**config.mk**
```make
export PLATFORM = asap7
export DESIGN_NAME = fpu_wb_regif
export DESIGN_NICKNAME = d
export VERILOG_FILES = /design/src/rtl/fpu_wb_regif.sv
export SDC_FILE = /design/constraint.sdc
export NUM_CORES = 1
export LEC_CHECK = 0
export BUFFER_PORTS_ARGS = -buffer_cell BUFx4_ASAP7_75t_R
export CAP_MARGIN = 20
export CELL_PAD_IN_SITES_DETAIL_PLACEMENT = 1
export CELL_PAD_IN_SITES_GLOBAL_PLACEMENT = 2
export CORE_UTILIZATION = 38
export CORNER = WC
export CTS_BUF_LIST = BUFx16f_ASAP7_75t_R
export DETAILED_ROUTE_END_ITERATION = 12
export GPL_ROUTABILITY_DRIVEN = 1
export PLACE_DENSITY = 0.86
export SYNTH_ARGS = -nofsm -noshare
export SYNTH_HDL_FRONTEND = slang
export SYNTH_SLANG_ARGS = --single-unit
```
**constraint.sdc**
```tcl
# times in ps, capacitances in fF
create_clock -name wb_clk_i -period 785 [get_ports wb_clk_i]
set_input_delay 39.25 -clock wb_clk_i [delete_from_list [all_inputs] [get_ports wb_clk_i]]
set_output_delay 39.25 -clock wb_clk_i [all_outputs]
set_load 1 [all_outputs]
```
**src/rtl/fpu_wb_regif.sv**
```systemverilog
// Wishbone classic slave fronting the FPU: operand/mode/op registers, launch pulse,
// result/flag capture with a busy watchdog.
module fpu_wb_regif #(
    parameter logic [31:0] BASE_ADDR = 32'h3000_0000,
    parameter int          OP_W      = 12,
    parameter logic [15:0] TIMEOUT   = 16'd1000
) (
    input  logic            wb_clk_i,
    input  logic            wb_rst_i,
    input  logic            wbs_stb_i,
    input  logic            wbs_cyc_i,
    input  logic            wbs_we_i,
    input  logic [3:0]      wbs_sel_i,
    input  logic [31:0]     wbs_adr_i,
    input  logic [31:0]     wbs_dat_i,
    output logic            wbs_ack_o,
    output logic [31:0]     wbs_dat_o,
    output logic [31:0]     a,
    output logic [31:0]     b,
    output logic [31:0]     c,
    output logic [2:0]      round_mode,
    output logic [OP_W-1:0] op_in,
    output logic            valid_in,
    input  logic [31:0]     fpu_result,
    input  logic [4:0]      fpu_flags,
    input  logic            fpu_out_valid,
    output logic            irq
);

    // state  | meaning
    // S_IDLE | no operation in flight; operand writes accepted, OP valid=1 launches
    // S_BUSY | FPU computing; operand writes discarded, watchdog counting down
    typedef enum logic {S_IDLE, S_BUSY} state_t;

    state_t          state_q, state_d;
    logic [31:0]     a_q, a_d, b_q, b_d, c_q, c_d;
    logic [2:0]      rm_q, rm_d;
    logic [OP_W-1:0] op_q, op_d;
    logic [31:0]     result_q, result_d;
    logic [4:0]      flags_q, flags_d;
    logic            done_q, done_d, err_q, err_d;
    logic [15:0]     cnt_q, cnt_d;
    logic            pend_q, pend_d;
    logic            valid_in_q, valid_in_d;
    logic            ack_q, ack_d;
    logic [31:0]     dat_o_q, dat_o_d;

    logic            hit, req, wr, rd, idle;
    logic [2:0]      idx;
    logic [31:0]     be_mask, lo_mask, rdata;
    logic [OP_W-1:0] op_mask, op_merged;
    logic            launch_bit;
    logic            unused_adr;

    function automatic logic [31:0] merge32(input logic [31:0] old_v,
                                            input logic [31:0] new_v,
                                            input logic [31:0] mask);
        return (old_v & ~mask) | (new_v & mask);
    endfunction

    assign hit     = (wbs_adr_i[31:5] == BASE_ADDR[31:5]);
    assign req     = wbs_stb_i & wbs_cyc_i & hit & ~ack_q;
    assign wr      = req & wbs_we_i;
    assign rd      = req & ~wbs_we_i;
    assign idx     = wbs_adr_i[4:2];
    assign idle    = (state_q == S_IDLE);
    assign unused_adr = ^wbs_adr_i[1:0];

    assign be_mask = {{8{wbs_sel_i[3]}}, {8{wbs_sel_i[2]}}, {8{wbs_sel_i[1]}}, {8{wbs_sel_i[0]}}};
    // Narrow control registers only listen on the low two byte lanes.
    assign lo_mask = {16'h0000, be_mask[15:0]};

    assign op_mask    = lo_mask[OP_W-1:0];
    assign op_merged  = (op_q & ~op_mask) | (wbs_dat_i[OP_W-1:0] & op_mask);
    assign launch_bit = wbs_dat_i[OP_W] & lo_mask[OP_W];

    always_comb begin
        rdata = 32'h0;
        case (idx)
            3'd0: rdata = a_q;
            3'd1: rdata = b_q;
            3'd2: rdata = c_q;
            3'd3: rdata = 32'(rm_q);
            3'd4: rdata = result_q;
            3'd5: rdata = 32'(flags_q);
            3'd6: rdata = {29'h0, err_q, done_q, ~idle};
            3'd7: rdata = 32'(op_q);
            default: rdata = 32'h0;
        endcase
    end

    always_comb begin
        state_d    = state_q;
        a_d        = a_q;
        b_d        = b_q;
        c_d        = c_q;
        rm_d       = rm_q;
        op_d       = op_q;
        result_d   = result_q;
        flags_d    = flags_q;
        done_d     = done_q;
        err_d      = err_q;
        cnt_d      = cnt_q;
        pend_d     = 1'b0;
        valid_in_d = pend_q;
        ack_d      = req;
        dat_o_d    = rd ? rdata : 32'h0;

        if (wr) begin
            case (idx)
                3'd0: if (idle) a_d = merge32(a_q, wbs_dat_i, be_mask);
                3'd1: if (idle) b_d = merge32(b_q, wbs_dat_i, be_mask);
                3'd2: if (idle) c_d = merge32(c_q, wbs_dat_i, be_mask);
                3'd3: if (idle && wbs_sel_i[0]) rm_d = wbs_dat_i[2:0];
                3'd6: begin
                    if (wbs_sel_i[0] && wbs_dat_i[1]) begin
                        done_d = 1'b0;
                        err_d  = 1'b0;
                    end
                end
                3'd7: begin
                    if (idle) begin
                        op_d = op_merged;
                        if (launch_bit) begin
                            state_d = S_BUSY;
                            pend_d  = 1'b1;
                            cnt_d   = TIMEOUT;
                        end
                    end
                end
                default: ;
            endcase
        end

        // A completion in the same cycle as a done-clear write wins: it is newer.
        if (state_q == S_BUSY) begin
            if (fpu_out_valid) begin
                result_d = fpu_result;
                flags_d  = fpu_flags;
                done_d   = 1'b1;
                cnt_d    = 16'h0;
                state_d  = S_IDLE;
            end else if (cnt_q == 16'd1) begin
                err_d   = 1'b1;
                cnt_d   = 16'h0;
                state_d = S_IDLE;
            end else begin
                cnt_d = cnt_q - 16'd1;
            end
        end
    end

    always_ff @(posedge wb_clk_i) begin
        if (wb_rst_i) begin
            state_q    <= S_IDLE;
            a_q        <= 32'h0;
            b_q        <= 32'h0;
            c_q        <= 32'h0;
            rm_q       <= 3'h0;
            op_q       <= '0;
            result_q   <= 32'h0;
            flags_q    <= 5'h0;
            done_q     <= 1'b0;
            err_q      <= 1'b0;
            cnt_q      <= 16'h0;
            pend_q     <= 1'b0;
            valid_in_q <= 1'b0;
            ack_q      <= 1'b0;
            dat_o_q    <= 32'h0;
        end else begin
            state_q    <= state_d;
            a_q        <= a_d;
            b_q        <= b_d;
            c_q        <= c_d;
            rm_q       <= rm_d;
            op_q       <= op_d;
            result_q   <= result_d;
            flags_q    <= flags_d;
            done_q     <= done_d;
            err_q      <= err_d;
            cnt_q      <= cnt_d;
            pend_q     <= pend_d;
            valid_in_q <= valid_in_d;
            ack_q      <= ack_d;
            dat_o_q    <= dat_o_d;
        end
    end

    assign wbs_ack_o  = ack_q;
    assign wbs_dat_o  = dat_o_q;
    assign a          = a_q;
    assign b          = b_q;
    assign c          = c_q;
    assign round_mode = rm_q;
    assign op_in      = op_q;
    assign valid_in   = valid_in_q;
    assign irq        = done_q;

endmodule
```
==> key figures, run 1 <==
Status
  • Status: finished, final reports clean

STA
  • Hold Violations, Final: 0
  • Least-Margin Pin Slew: approximately 280 ps
  • Setup violations, final: 0
  • Rel. slew slack: between 10% and 20%
  • Final period util: 73.13%
  • Worst Clk Skew: 7.631 ps
  • Unrepaired setup endpoints after global routing: no
  • Setup TNS Final: 0 ps
  • Tmin final: roughly 570 ps
  • Final max-slew violation count: 0
  • Fmax: around 1.7 GHz

Cells and area
  • Final instance area: 177.5 um2
  • Final net count: approximately 1500
  • Fraction of layout cells with a size suffix above 1: between 30 and 40%
  • Final cell count without fillers: between 1500 and 2000
  • Diodes inserted: 0
  • Area growth syn-to-layout: 13.95%
  • Final Core Density: between 40% and 50%

Global route
  • Vias in the first global route: ~11000
  • GRT Total Usage: between 10% and 20%
  • Grt ovf: 0
  • First-pass GRT wire length: between 6000 and 7000 um
  • Largest net degree at the start of global routing: 94

CTS
  • Clk Latency, worst-skew pair: approximately 94 ps
  • CTS root buffer: BUFx16f
  • Post-CTS setup buffer count: 0
  • Num CTS Buffers: 14
  • Hold buffers post-CTS: 1
  • CTS H-tree depth: 1
  • CTS resizes: 0
  • Clock tree buffer depth: 3
  • Clk pin slew, worst setup/hold paths: 23 ps
  • CTS sink count: roughly 200
  • CTS tree: done

Hold path
  • Worst hold endpoint: flags_q[2]
  • Worst min path class: in -> reg
  • Hold depth: 2
  • Min-Delay Startpoint: fpu_flags[2]

Routing
  • Routed Antenna Nets: 0
  • Vias: 12274
  • Routed WL per cell: 3.077 um
  • # DRC: 0
  • DR vias/cell: just over 8
  • Post-Route WL: ~4700 um
  • Pre-Repair DR Iteration Count: 5
  • Initial DRC Count: between 200 and 300

Logic synthesis
  • Most used DFF post-synth: DFFHQNx1
  • Synth area leaders: DFFHQNx1 (38%), OA211x2 (8.3%), BUFx2 (7.2%)
  • Syn_area_per_cell: 0.1218 um2
  • Async set-reset flop share out of synthesis: 0%
  • Syn Nets: 1390
  • Synth Register Bits: approximately 200
  • Cells after Synth: ~1300
  • Distinct cells, synth: 31
  • Warnings, synthesis: 1
  • Mapped Area: 155.8 um2
  • Share of the synthesized area in the top cell type: 37.81%
  • Area leader, netlist: DFFHQNx1
  • Sequential share of the synthesized area: a little under two fifths
  • Count leader, synth: DFFHQNx1
  • Most frequent cells after synthesis: DFFHQNx1 (202), INVx1 (168), BUFx2 (153)

Worst setup path
  • Critical Path, Cell by Cell: INVx1, NAND2x1, BUFx5, NAND2x1, OA211x2
  • Worst R2R Setup Slack: between 200 and 250 ps
  • Crit path max fanout: 29
  • Max incr delay on CP: between 100 and 150 ps
  • CP Data Required Time: about 870 ps
  • Worst Path Arrival: between 600 and 700 ps
  • Worst-case reg-to-reg path depth: 5
  • Reg2reg end: result_q[19]
  • WP buf/inv: 2
  • Crit path kind: reg -> reg
  • Top delay family on crit path: buffers and inverters
  • Most used cell, CP: NAND2x1
  • Type of element capturing the critical path: flop
  • Critical path's slowest cell: DFFHQNx1
  • R2R Path Start: state_q
  • Startpoint Class: flop

Floorplanning
  • Die area: slightly below 500 um2
  • Starting density of the core: approximately 39%
  • Die Width: between 20 and 25 um
  • Die Span Y: approximately 22 um
  • Core Region: roughly 400 um2
  • Io pins: ~260
  • Row cnt: 74

Power
  • Overall power: roughly 0.00049 W
  • Pwr dens: around 2700 mW/mm2
  • Static Leak: roughly 2700 nW
  • Peak supply drop: ~0.0018 V

Placement
  • Dpl cell area: ~170 um2
  • Port buffer count: 254
  • Placed cells: about 1500
  • RePlAce Congestion: roughly 0.59
  • Detailed Place HPWL: between 3000 and 4000 um

Flow run
  • Max cap viols: 0
-- metal layers --
metal / track usage (%) / share of wire (%) / wire length (um) / vias to the layer above
M1: - / - / - / 4548
M2: 27.91 / 43 / 2020 / 6729
M3: 19.59 / 43 / 2011 / 827
M4: 3.400 / 10 / 477 / 170
M5: 2.485 / 3.4 / 161 / 0
M6: 0 / 0 / 0 / 0
M7: 0 / 0 / 0 / -
-- how the worst max path moves through the flow --
| stage | startpoint | endpoint | slack (ps) | cells past startpoint |
|---|---|---|---|---|
| global placement | wbs_adr_i[26] | cnt_q[8] | 208 | 7 |
| finish | state_q | result_q[19] | 211 | 5 |
| CTS | state_q | result_q[19] | 217 | 5 |
| floorplan | wbs_adr_i[26] | b[0] | 336 | 8 |
| global route | state_q | result_q[19] | 184 | 5 |
| detailed placement | wbs_adr_i[26] | cnt_q[8] | 207 | 7 |
-- power by group --
group          leakage [nW]  internal [W]  total (W)  switching (W)
Sequential              505      0.000240   0.000241   0.0000000359
Clock                   123      0.000118   0.000206      0.0000883
Combinational          2110     0.0000166  0.0000399      0.0000212
-- worst register-to-register path: stages (launching register included) --
cell and delay (ps):
DFFHQNx1 141, INVx1 87, NAND2x1 134, BUFx5 117, NAND2x1 30, OA211x2 56
-- sequential cells by signal, indices dropped and copies added, names as in the netlist --
name / cells
c: 32
a: 32
wbs_dat_o: 32
b: 32
irq: 1
cnt_q: 16
pend_q: 1
flags_q: 5
err_q: 1
state_q: 1
result_q: 32
wbs_ack_o: 1
op_in: 12
valid_in: 1
round_mode: 3
-- final cells by class --
type                            count  area [um2]
Tap cell                          148       4.316
Sequential cell                   202       58.90
Timing Repair Buffer              275       27.82
Clock inverter                      6      0.2770
Clock buffer                       17       5.453
Fill cell                        2594       226.0
Inverter                          168       7.392
Multi-Input combinational cell    702       73.37
-- through the flow --
| step | hold slack, ps | worst slack [ps] |
|---|---|---|
| CTS | 3.174 | 217.1 |
| detailed placement | 73.02 | 206.6 |
| global placement | 79.52 | 207.7 |
| floorplan | 71.70 | 335.6 |
| global route | 2.245 | 183.9 |
| finish | 6.451 | 211.0 |
-- layout by cell type (no fill, tap or decap), types with 2 or more instances in the layout --
cell / netlist / routed
AOI21x1: 9 / 9
OR2x2: 8 / 8
AO21x1: 100 / 100
AND4x1: 20 / 20
OA21x2: 43 / 43
OR5x1: 2 / 2
NAND2x1: 57 / 57
DFFHQNx1: 202 / 202
BUFx4: 0 / 254
OA31x2: 6 / 6
OAI21x1: 6 / 6
AO211x2: 3 / 3
AOI211x1: 2 / 2
OA22x2: 10 / 10
INVx1: 168 / 172
BUFx16f: 0 / 17
BUFx2: 153 / 14
OR4x1: 53 / 53
OR3x1: 22 / 22
AND3x1: 16 / 16
OA222x2: 11 / 11
NOR2x1: 83 / 83
OA211x2: 111 / 111
OAI22x1: 22 / 22
BUFx6f: 4 / 3
AND2x2: 47 / 47
BUFx5: 0 / 3
AND5x1: 67 / 67
-- logic make-up after synthesis --
| kind of cell | Yosys count | synth area share [%] |
|---|---|---|
| flops | 202 | 37.81 |
| simple gates | 375 | 23.03 |
| buf+inv | 375 | 15.10 |
| compound gates | 327 | 24.06 |
No activity file was read; power rests on OpenSTA's default activity.
==> run 2, diff against run 1 <==
Settings changed: CORE_UTILIZATION 38 to 35, PLACE_DENSITY 0.86 to 0.8.
Clock period 785 ps to 585 ps, I/O delays scaled along.
==> key figures, run 2 (synthesis results as in run 1) <==
STA
  • Least-Margin Pin Slew: 223.7 ps (-57.21 ps)
  • Worst Clk Skew: 7.877 ps (+0.2461 ps)
  • Setup TNS Final: 0 ps (unchanged)
  • Final period util: 85.96% (+13 points)
  • Fmax: 1.989 GHz (+14%)
  • Rel. slew slack: 30.09% (+18 points)
  • Hold Violations, Final: 0 (unchanged)
  • Tmin final: 502.9 ps (-71.15 ps)
  • Final max-slew violation count: 0 (unchanged)
  • Unrepaired setup endpoints after global routing: no
  • Setup violations, final: 0 (unchanged)
  • Hold slack: 22.29 ps (+15.84 ps)

Worst setup path
  • Crit path max fanout: 24 (-17%)
  • Crit path kind: reg -> reg
  • Startpoint Class: flop
  • Type of element capturing the critical path: flop
  • CP Data Required Time: 669 ps (-199 ps)
  • Worst Path Arrival: 587 ps (-71 ps)

Routing
  • Initial DRC Count: 311 (+7.6%)
  • Routed Antenna Nets: 0 (unchanged)
  • Pre-Repair DR Iteration Count: 6 (+1)
  • Post-Route WL: 4856 um (+4.0%)
  • # DRC: 0 (unchanged)
  • Vias: 12534 (+2.1%)
  • DR vias/cell: 7.958 (-1.6%)
  • Routed WL per cell: 3.083 um (+0.20%)

Floorplanning
  • Core Region: 437.8 um2 (+8.5%)
  • Starting density of the core: 35.58% (-3.0 points)
  • Die Span Y: 23.10 um (+3.8%)
  • Io pins: 257 (unchanged)
  • Die Width: 23.10 um (+3.8%)
  • Row cnt: 77 (+4.1%)
  • Die area: 533.5 um2 (+7.8%)

Status
  • Status: finished, final reports clean

Power
  • Static Leak: 2803 nW (+2.2%)
  • Peak supply drop: 0.002754 V (+53%)
  • Pwr dens: 3576 mW/mm2 (+30%)

Global route
  • GRT Max-Usage Layer: M2
  • GRT Total Usage: 10.62% (-0.26 points)
  • First-pass GRT wire length: 7032 um (+3.3%)
  • M2 Use GR: 27.35% (-0.56 points)
  • M4 Use GR: 2.894% (-0.51 points)
  • Grt ovf: 0 (unchanged)
  • M3 global-route usage: 19.62% (+0.023 points)
  • Vias in the first global route: 11560 (+2.7%)
  • Largest net degree at the start of global routing: 70 (-26%)

CTS
  • Clk pin slew, worst setup/hold paths: 24 ps (about the same)
  • Num CTS Buffers: 14 (unchanged)
  • Clk Latency, worst-skew pair: 95 ps (about the same)
  • CTS tree: done
  • CTS root buffer: BUFx16f
  • CTS sink count: 202 (unchanged)
  • CTS resizes: 0 (unchanged)
  • CTS H-tree depth: 1 (unchanged)
  • Clock tree buffer depth: 3 (unchanged)

Cells and area
  • Area of the multi-input gates: 73.37 um2 (unchanged)
  • Commonest non-fill, non-tap cell in the layout: BUFx4
  • Highest-count cells in the layout ignoring fill and taps: BUFx4 (254), DFFHQNx1 (202), INVx1 (170)
  • Fraction of layout cells with a size suffix above 1: 41.38% (+2.3 points)
  • Fillers: 2705 (+4.3%)
  • Area growth syn-to-layout: 16.43%
  • Reg area: 58.90 um2 (unchanged)
  • Diodes inserted: 0 (unchanged)
  • Final net count: 1527 (+3.6%)

Flow run
  • Max cap viols: 0 (unchanged)

Hold path
  • Worst min path class: in -> reg

Placement
  • Port buffer count: 254 (unchanged)
  • RePlAce Congestion: 0.6092 (+3.6%)
  • Detailed Place HPWL: 3562 um (+5.1%)
-- run 2: cell types whose count changed in the layout (fill, tap and decap cells not counted), sizes merged --
cell,delta
INV,-1
BUF,+52
-- run 2: worst paths after layout --
path	startpoint	endpoint	cells after the start	slack, ps
max reg2reg	wbs_ack_o	op_in[5]	6	82
max	wbs_ack_o	op_in[5]	6	82
min	wbs_adr_i[4]	wbs_dat_o[7]	3	22
min reg2reg	pend_q	valid_in	1	70
-- run 2: per-layer routing --
| metal | routed length, um | vias up | part of all wire (%) |
|---|---|---|---|
| M7 | 0 | - | 0 |
| M6 | 0 | 0 | 0 |
| M5 | 140 | 0 | 2.9 |
| M4 | 468 | 162 | 9.6 |
| M3 | 2151 | 814 | 44 |
| M2 | 2096 | 6906 | 43 |
| M1 | - | 4652 | - |
-- run 2: final cells by class --
cell class / count / area share, %
Timing Repair Buffer: 328 / 17.56
Inverter: 168 / 4.075
Clock inverter: 5 / 0.1366
Sequential cell: 202 / 32.47
Tap cell: 154 / 2.476
Clock buffer: 16 / 2.829
Multi-Input combinational cell: 702 / 40.45
-- run 2: stage by stage --
step                cell area (um2)  power (W)  util (%)  worst slack [ps]  instances
floorplan                     155.8  0.0003652         -             145.6       1279
global placement              173.2  0.0003875     39.57             44.82       1516
detailed placement            173.2  0.0003876     39.57             45.38       1516
CTS                           181.4  0.0006501     41.43             83.95       1575
global route                  181.4  0.0006619     41.43             66.32       1575
finish                        181.4  0.0006487     41.43             82.11       1575
-- run 2: repair_timing --
action	in CTS	in global routing
hold buffers	38	0
endpoints found under the hold margin	38	0
setup buffers	0	0
-- run 2: where the power goes --
part | switching [W] | total (W) | internal [W] | leakage, nW
clock | 0.000119 | 0.000268 | 0.000149 | 116
sequential | 0.0000000489 | 0.000323 | 0.000323 | 505
combinational | 0.0000299 | 0.0000574 | 0.0000253 | 2180
total | 0.000149 | 0.000649 | 0.000497 | 2800
-- run 2: worst max-delay path: stages, from the launching register on --
cell and delay, ps:
DFFHQNx1 75, INVx1 18, OR5x1 69, OR4x1 127
BUFx6f 71, OR4x1 65, OA211x2 56
==> run 3, diff against run 2 <==
Settings changed: CORE_MARGIN set to 1.2, MAX_ROUTING_LAYER set to M5.
==> key figures, run 3 (synthesis results as in run 1) <==
Status
  • Status: finished, final reports clean

CTS
  • CTS root buffer: BUFx16f
  • Clock tree buffer depth: 3 (unchanged)
  • CTS sink count: 202 (unchanged)
  • CTS H-tree depth: 1 (unchanged)
  • Clk Latency, worst-skew pair: 98 ps (+2 ps)
  • Post-CTS setup buffer count: 0 (unchanged)
  • Num CTS Buffers: 14 (unchanged)
  • CTS tree: done
  • Clk pin slew, worst setup/hold paths: 21 ps (-3 ps)

Routing
  • DR vias/cell: 7.805 (-1.9%)
  • Pre-Repair DR Iteration Count: 6 (unchanged)
  • M2 wire length: 2138 um (+2.0%)
  • M3 WL: 2018 um (-6.2%)
  • Routed WL per cell: 3.042 um (-1.3%)
  • Initial DRC Count: 234 (-25%)
  • Post-Route WL: 4800 um (-1.2%)
  • # DRC: 0 (unchanged)
  • Routed Antenna Nets: 0 (unchanged)
  • Vias: 12316 (-1.7%)
  • Detail Route M4 WL: 446 um (-4.7%)

Cells and area
  • Commonest non-fill, non-tap cell in the layout: BUFx4
  • Fillers: 2728 (+0.85%)
  • Highest-count cells in the layout ignoring fill and taps: BUFx4 (254), DFFHQNx1 (202), INVx1 (170)
  • Final instance area: 181.4 um2 (about the same)
  • Area growth syn-to-layout: 16.42% (about the same)
  • Diodes inserted: 0 (unchanged)
  • Fraction of layout cells with a size suffix above 1: 41.50% (+0.12 points)
  • Final net count: 1528 (+0.065%)
  • Final cell count without fillers: 1578 (+0.19%)

Power
  • Psw: 0.0001478 W (-0.94%)
  • Part of the power in combinational logic: 8.9% (about the same)
  • Internal power: 0.0004892 W (-1.5%)
  • Clock power share: 40.6% (-0.7 points)
  • Pwr dens: 3528 mW/mm2 (-1.4%)
  • Switch share: 23.11% (+0.10 points)
  • Peak supply drop: 0.002760 V (+0.21%)
  • Static Leak: 2798 nW (-0.16%)
  • Flop pwr share: 50.5% (+0.7 points)

Worst setup path
  • Type of element capturing the critical path: flop
  • Crit path kind: reg -> reg
  • Most used cell, CP: NAND2x1
  • Crit path max fanout: 21 (-13%)
  • Startpoint Class: flop
  • Critical path's slowest cell: DFFHQNx1
  • Max incr delay on CP: 151 ps (+23 ps)
  • Worst Path Arrival: 615 ps (+27 ps)
  • Critical Path, Cell by Cell: INVx1, NAND2x1, BUFx2, NAND2x1, OA211x2
  • CP Data Required Time: 671 ps (+2 ps)

Global route
  • First-pass GRT wire length: 6943 um (-1.3%)
  • Grt ovf: 0 (unchanged)
  • GRT Total Usage: 12.92% (+2.3 points)
  • Largest net degree at the start of global routing: 53 (-24%)
  • Vias in the first global route: 11465 (-0.82%)

Floorplanning
  • Row cnt: 77 (unchanged)
  • Die area: 552.1 um2 (+3.5%)
  • Core Region: 436.7 um2 (-0.26%)
  • Io pins: 257 (unchanged)
  • Die Width: 23.50 um (+1.7%)
  • Starting density of the core: 35.67% (+0.091 points)
  • Die Span Y: 23.50 um (+1.7%)

STA
  • Final max-slew violation count: 0 (unchanged)
  • Tmin final: 528.1 ps (+25.24 ps)
  • Setup violations, final: 0 (unchanged)
  • Fmax: 1.893 GHz (-4.8%)
  • Worst Clk Skew: 9.713 ps (+1.836 ps)
  • Least-Margin Pin Slew: 236.0 ps (+12.29 ps)
  • Unrepaired setup endpoints after global routing: no
  • Final period util: 90.28% (+4.3 points)
  • Rel. slew slack: 26.25% (-3.8 points)
  • Setup TNS Final: 0 ps (unchanged)
  • Hold Violations, Final: 0 (unchanged)

Placement
  • Port buffer count: 254 (unchanged)
  • RePlAce Congestion: 0.6355 (+4.3%)
  • Placed cells: 1518 (+0.13%)
  • Dpl cell area: 173.4 um2 (about the same)
  • Detailed Place HPWL: 3592 um (+0.86%)

Hold path
  • Worst min path class: in -> reg

Flow run
  • Max cap viols: 0 (unchanged)
-- run 3: stage by stage --
stage	util, %	power (W)	hold slack [ps]	setup slack, ps
2_1_floorplan	-	0.0003652	71.70	145.6
3_3_place_gp	39.71	0.0003872	73.87	55.37
3_5_place_dp	39.71	0.0003874	74.18	56.36
4_1_cts	41.53	0.0006423	14.23	65.43
5_1_grt	41.53	0.0006538	16.03	44.05
6_report	41.53	0.0006398	15.22	56.87
-- run 3: timing repair --
action                                 CTS  global route
resized for setup                        0             0
hold buffers                            37             0
endpoints found under the hold margin   37             0
-- run 3: path summary, 6_finish.rpt --
check | startpoint | end | slack, ps | cells past startpoint
setup reg to reg | state_q | result_q[10] | 57 | 5
hold / removal | wb_rst_i | cnt_q[4] | 15 | 3
hold reg to reg | pend_q | valid_in | 74 | 1
setup / recovery | state_q | result_q[10] | 57 | 5
-- run 3: area by class of cell --
| type | count | area (um2) | area share, % |
|---|---|---|---|
| clock buffer | 15 | 4.811 | 2.653 |
| clock inverter | 8 | 0.4520 | 0.2492 |
| inverter | 168 | 7.392 | 4.076 |
| multi-input combinational | 702 | 73.37 | 40.45 |
| sequential | 202 | 58.90 | 32.48 |
| tap | 154 | 4.491 | 2.476 |
| timing repair buffer | 329 | 31.94 | 17.61 |
-- run 3: routing by layer --
layer,GRT usage (%),vias to the layer above,part of all wire [%]
M2,25.19,6807,45
M3,17.73,683,42
M4,3.320,170,9.3
M6,-,0,0
M5,2.598,0,4.1
M7,-,-,0
M1,-,4656,-
-- run 3: power by group through the flow --
| stage | sequential (W) | combinational (W) | clock (W) |
|---|---|---|---|
| after detailed placement | 0.000334 | 0.0000534 | 0 |
| final | 0.000323 | 0.0000570 | 0.000259 |
| after global placement | 0.000334 | 0.0000533 | 0 |
| after global routing | 0.000323 | 0.0000593 | 0.000272 |
| after floorplan | 0.000334 | 0.0000313 | 0 |
| after CTS | 0.000324 | 0.0000571 | 0.000262 |
-- run 3: critical path: cells and delay by family (launching register included) --
kind	cells	cell delay [ps]
AO/OA/AOI/OAI	1	59
buffers and inverters	2	192
flip-flops	1	151
AND/OR/NAND/NOR	2	107
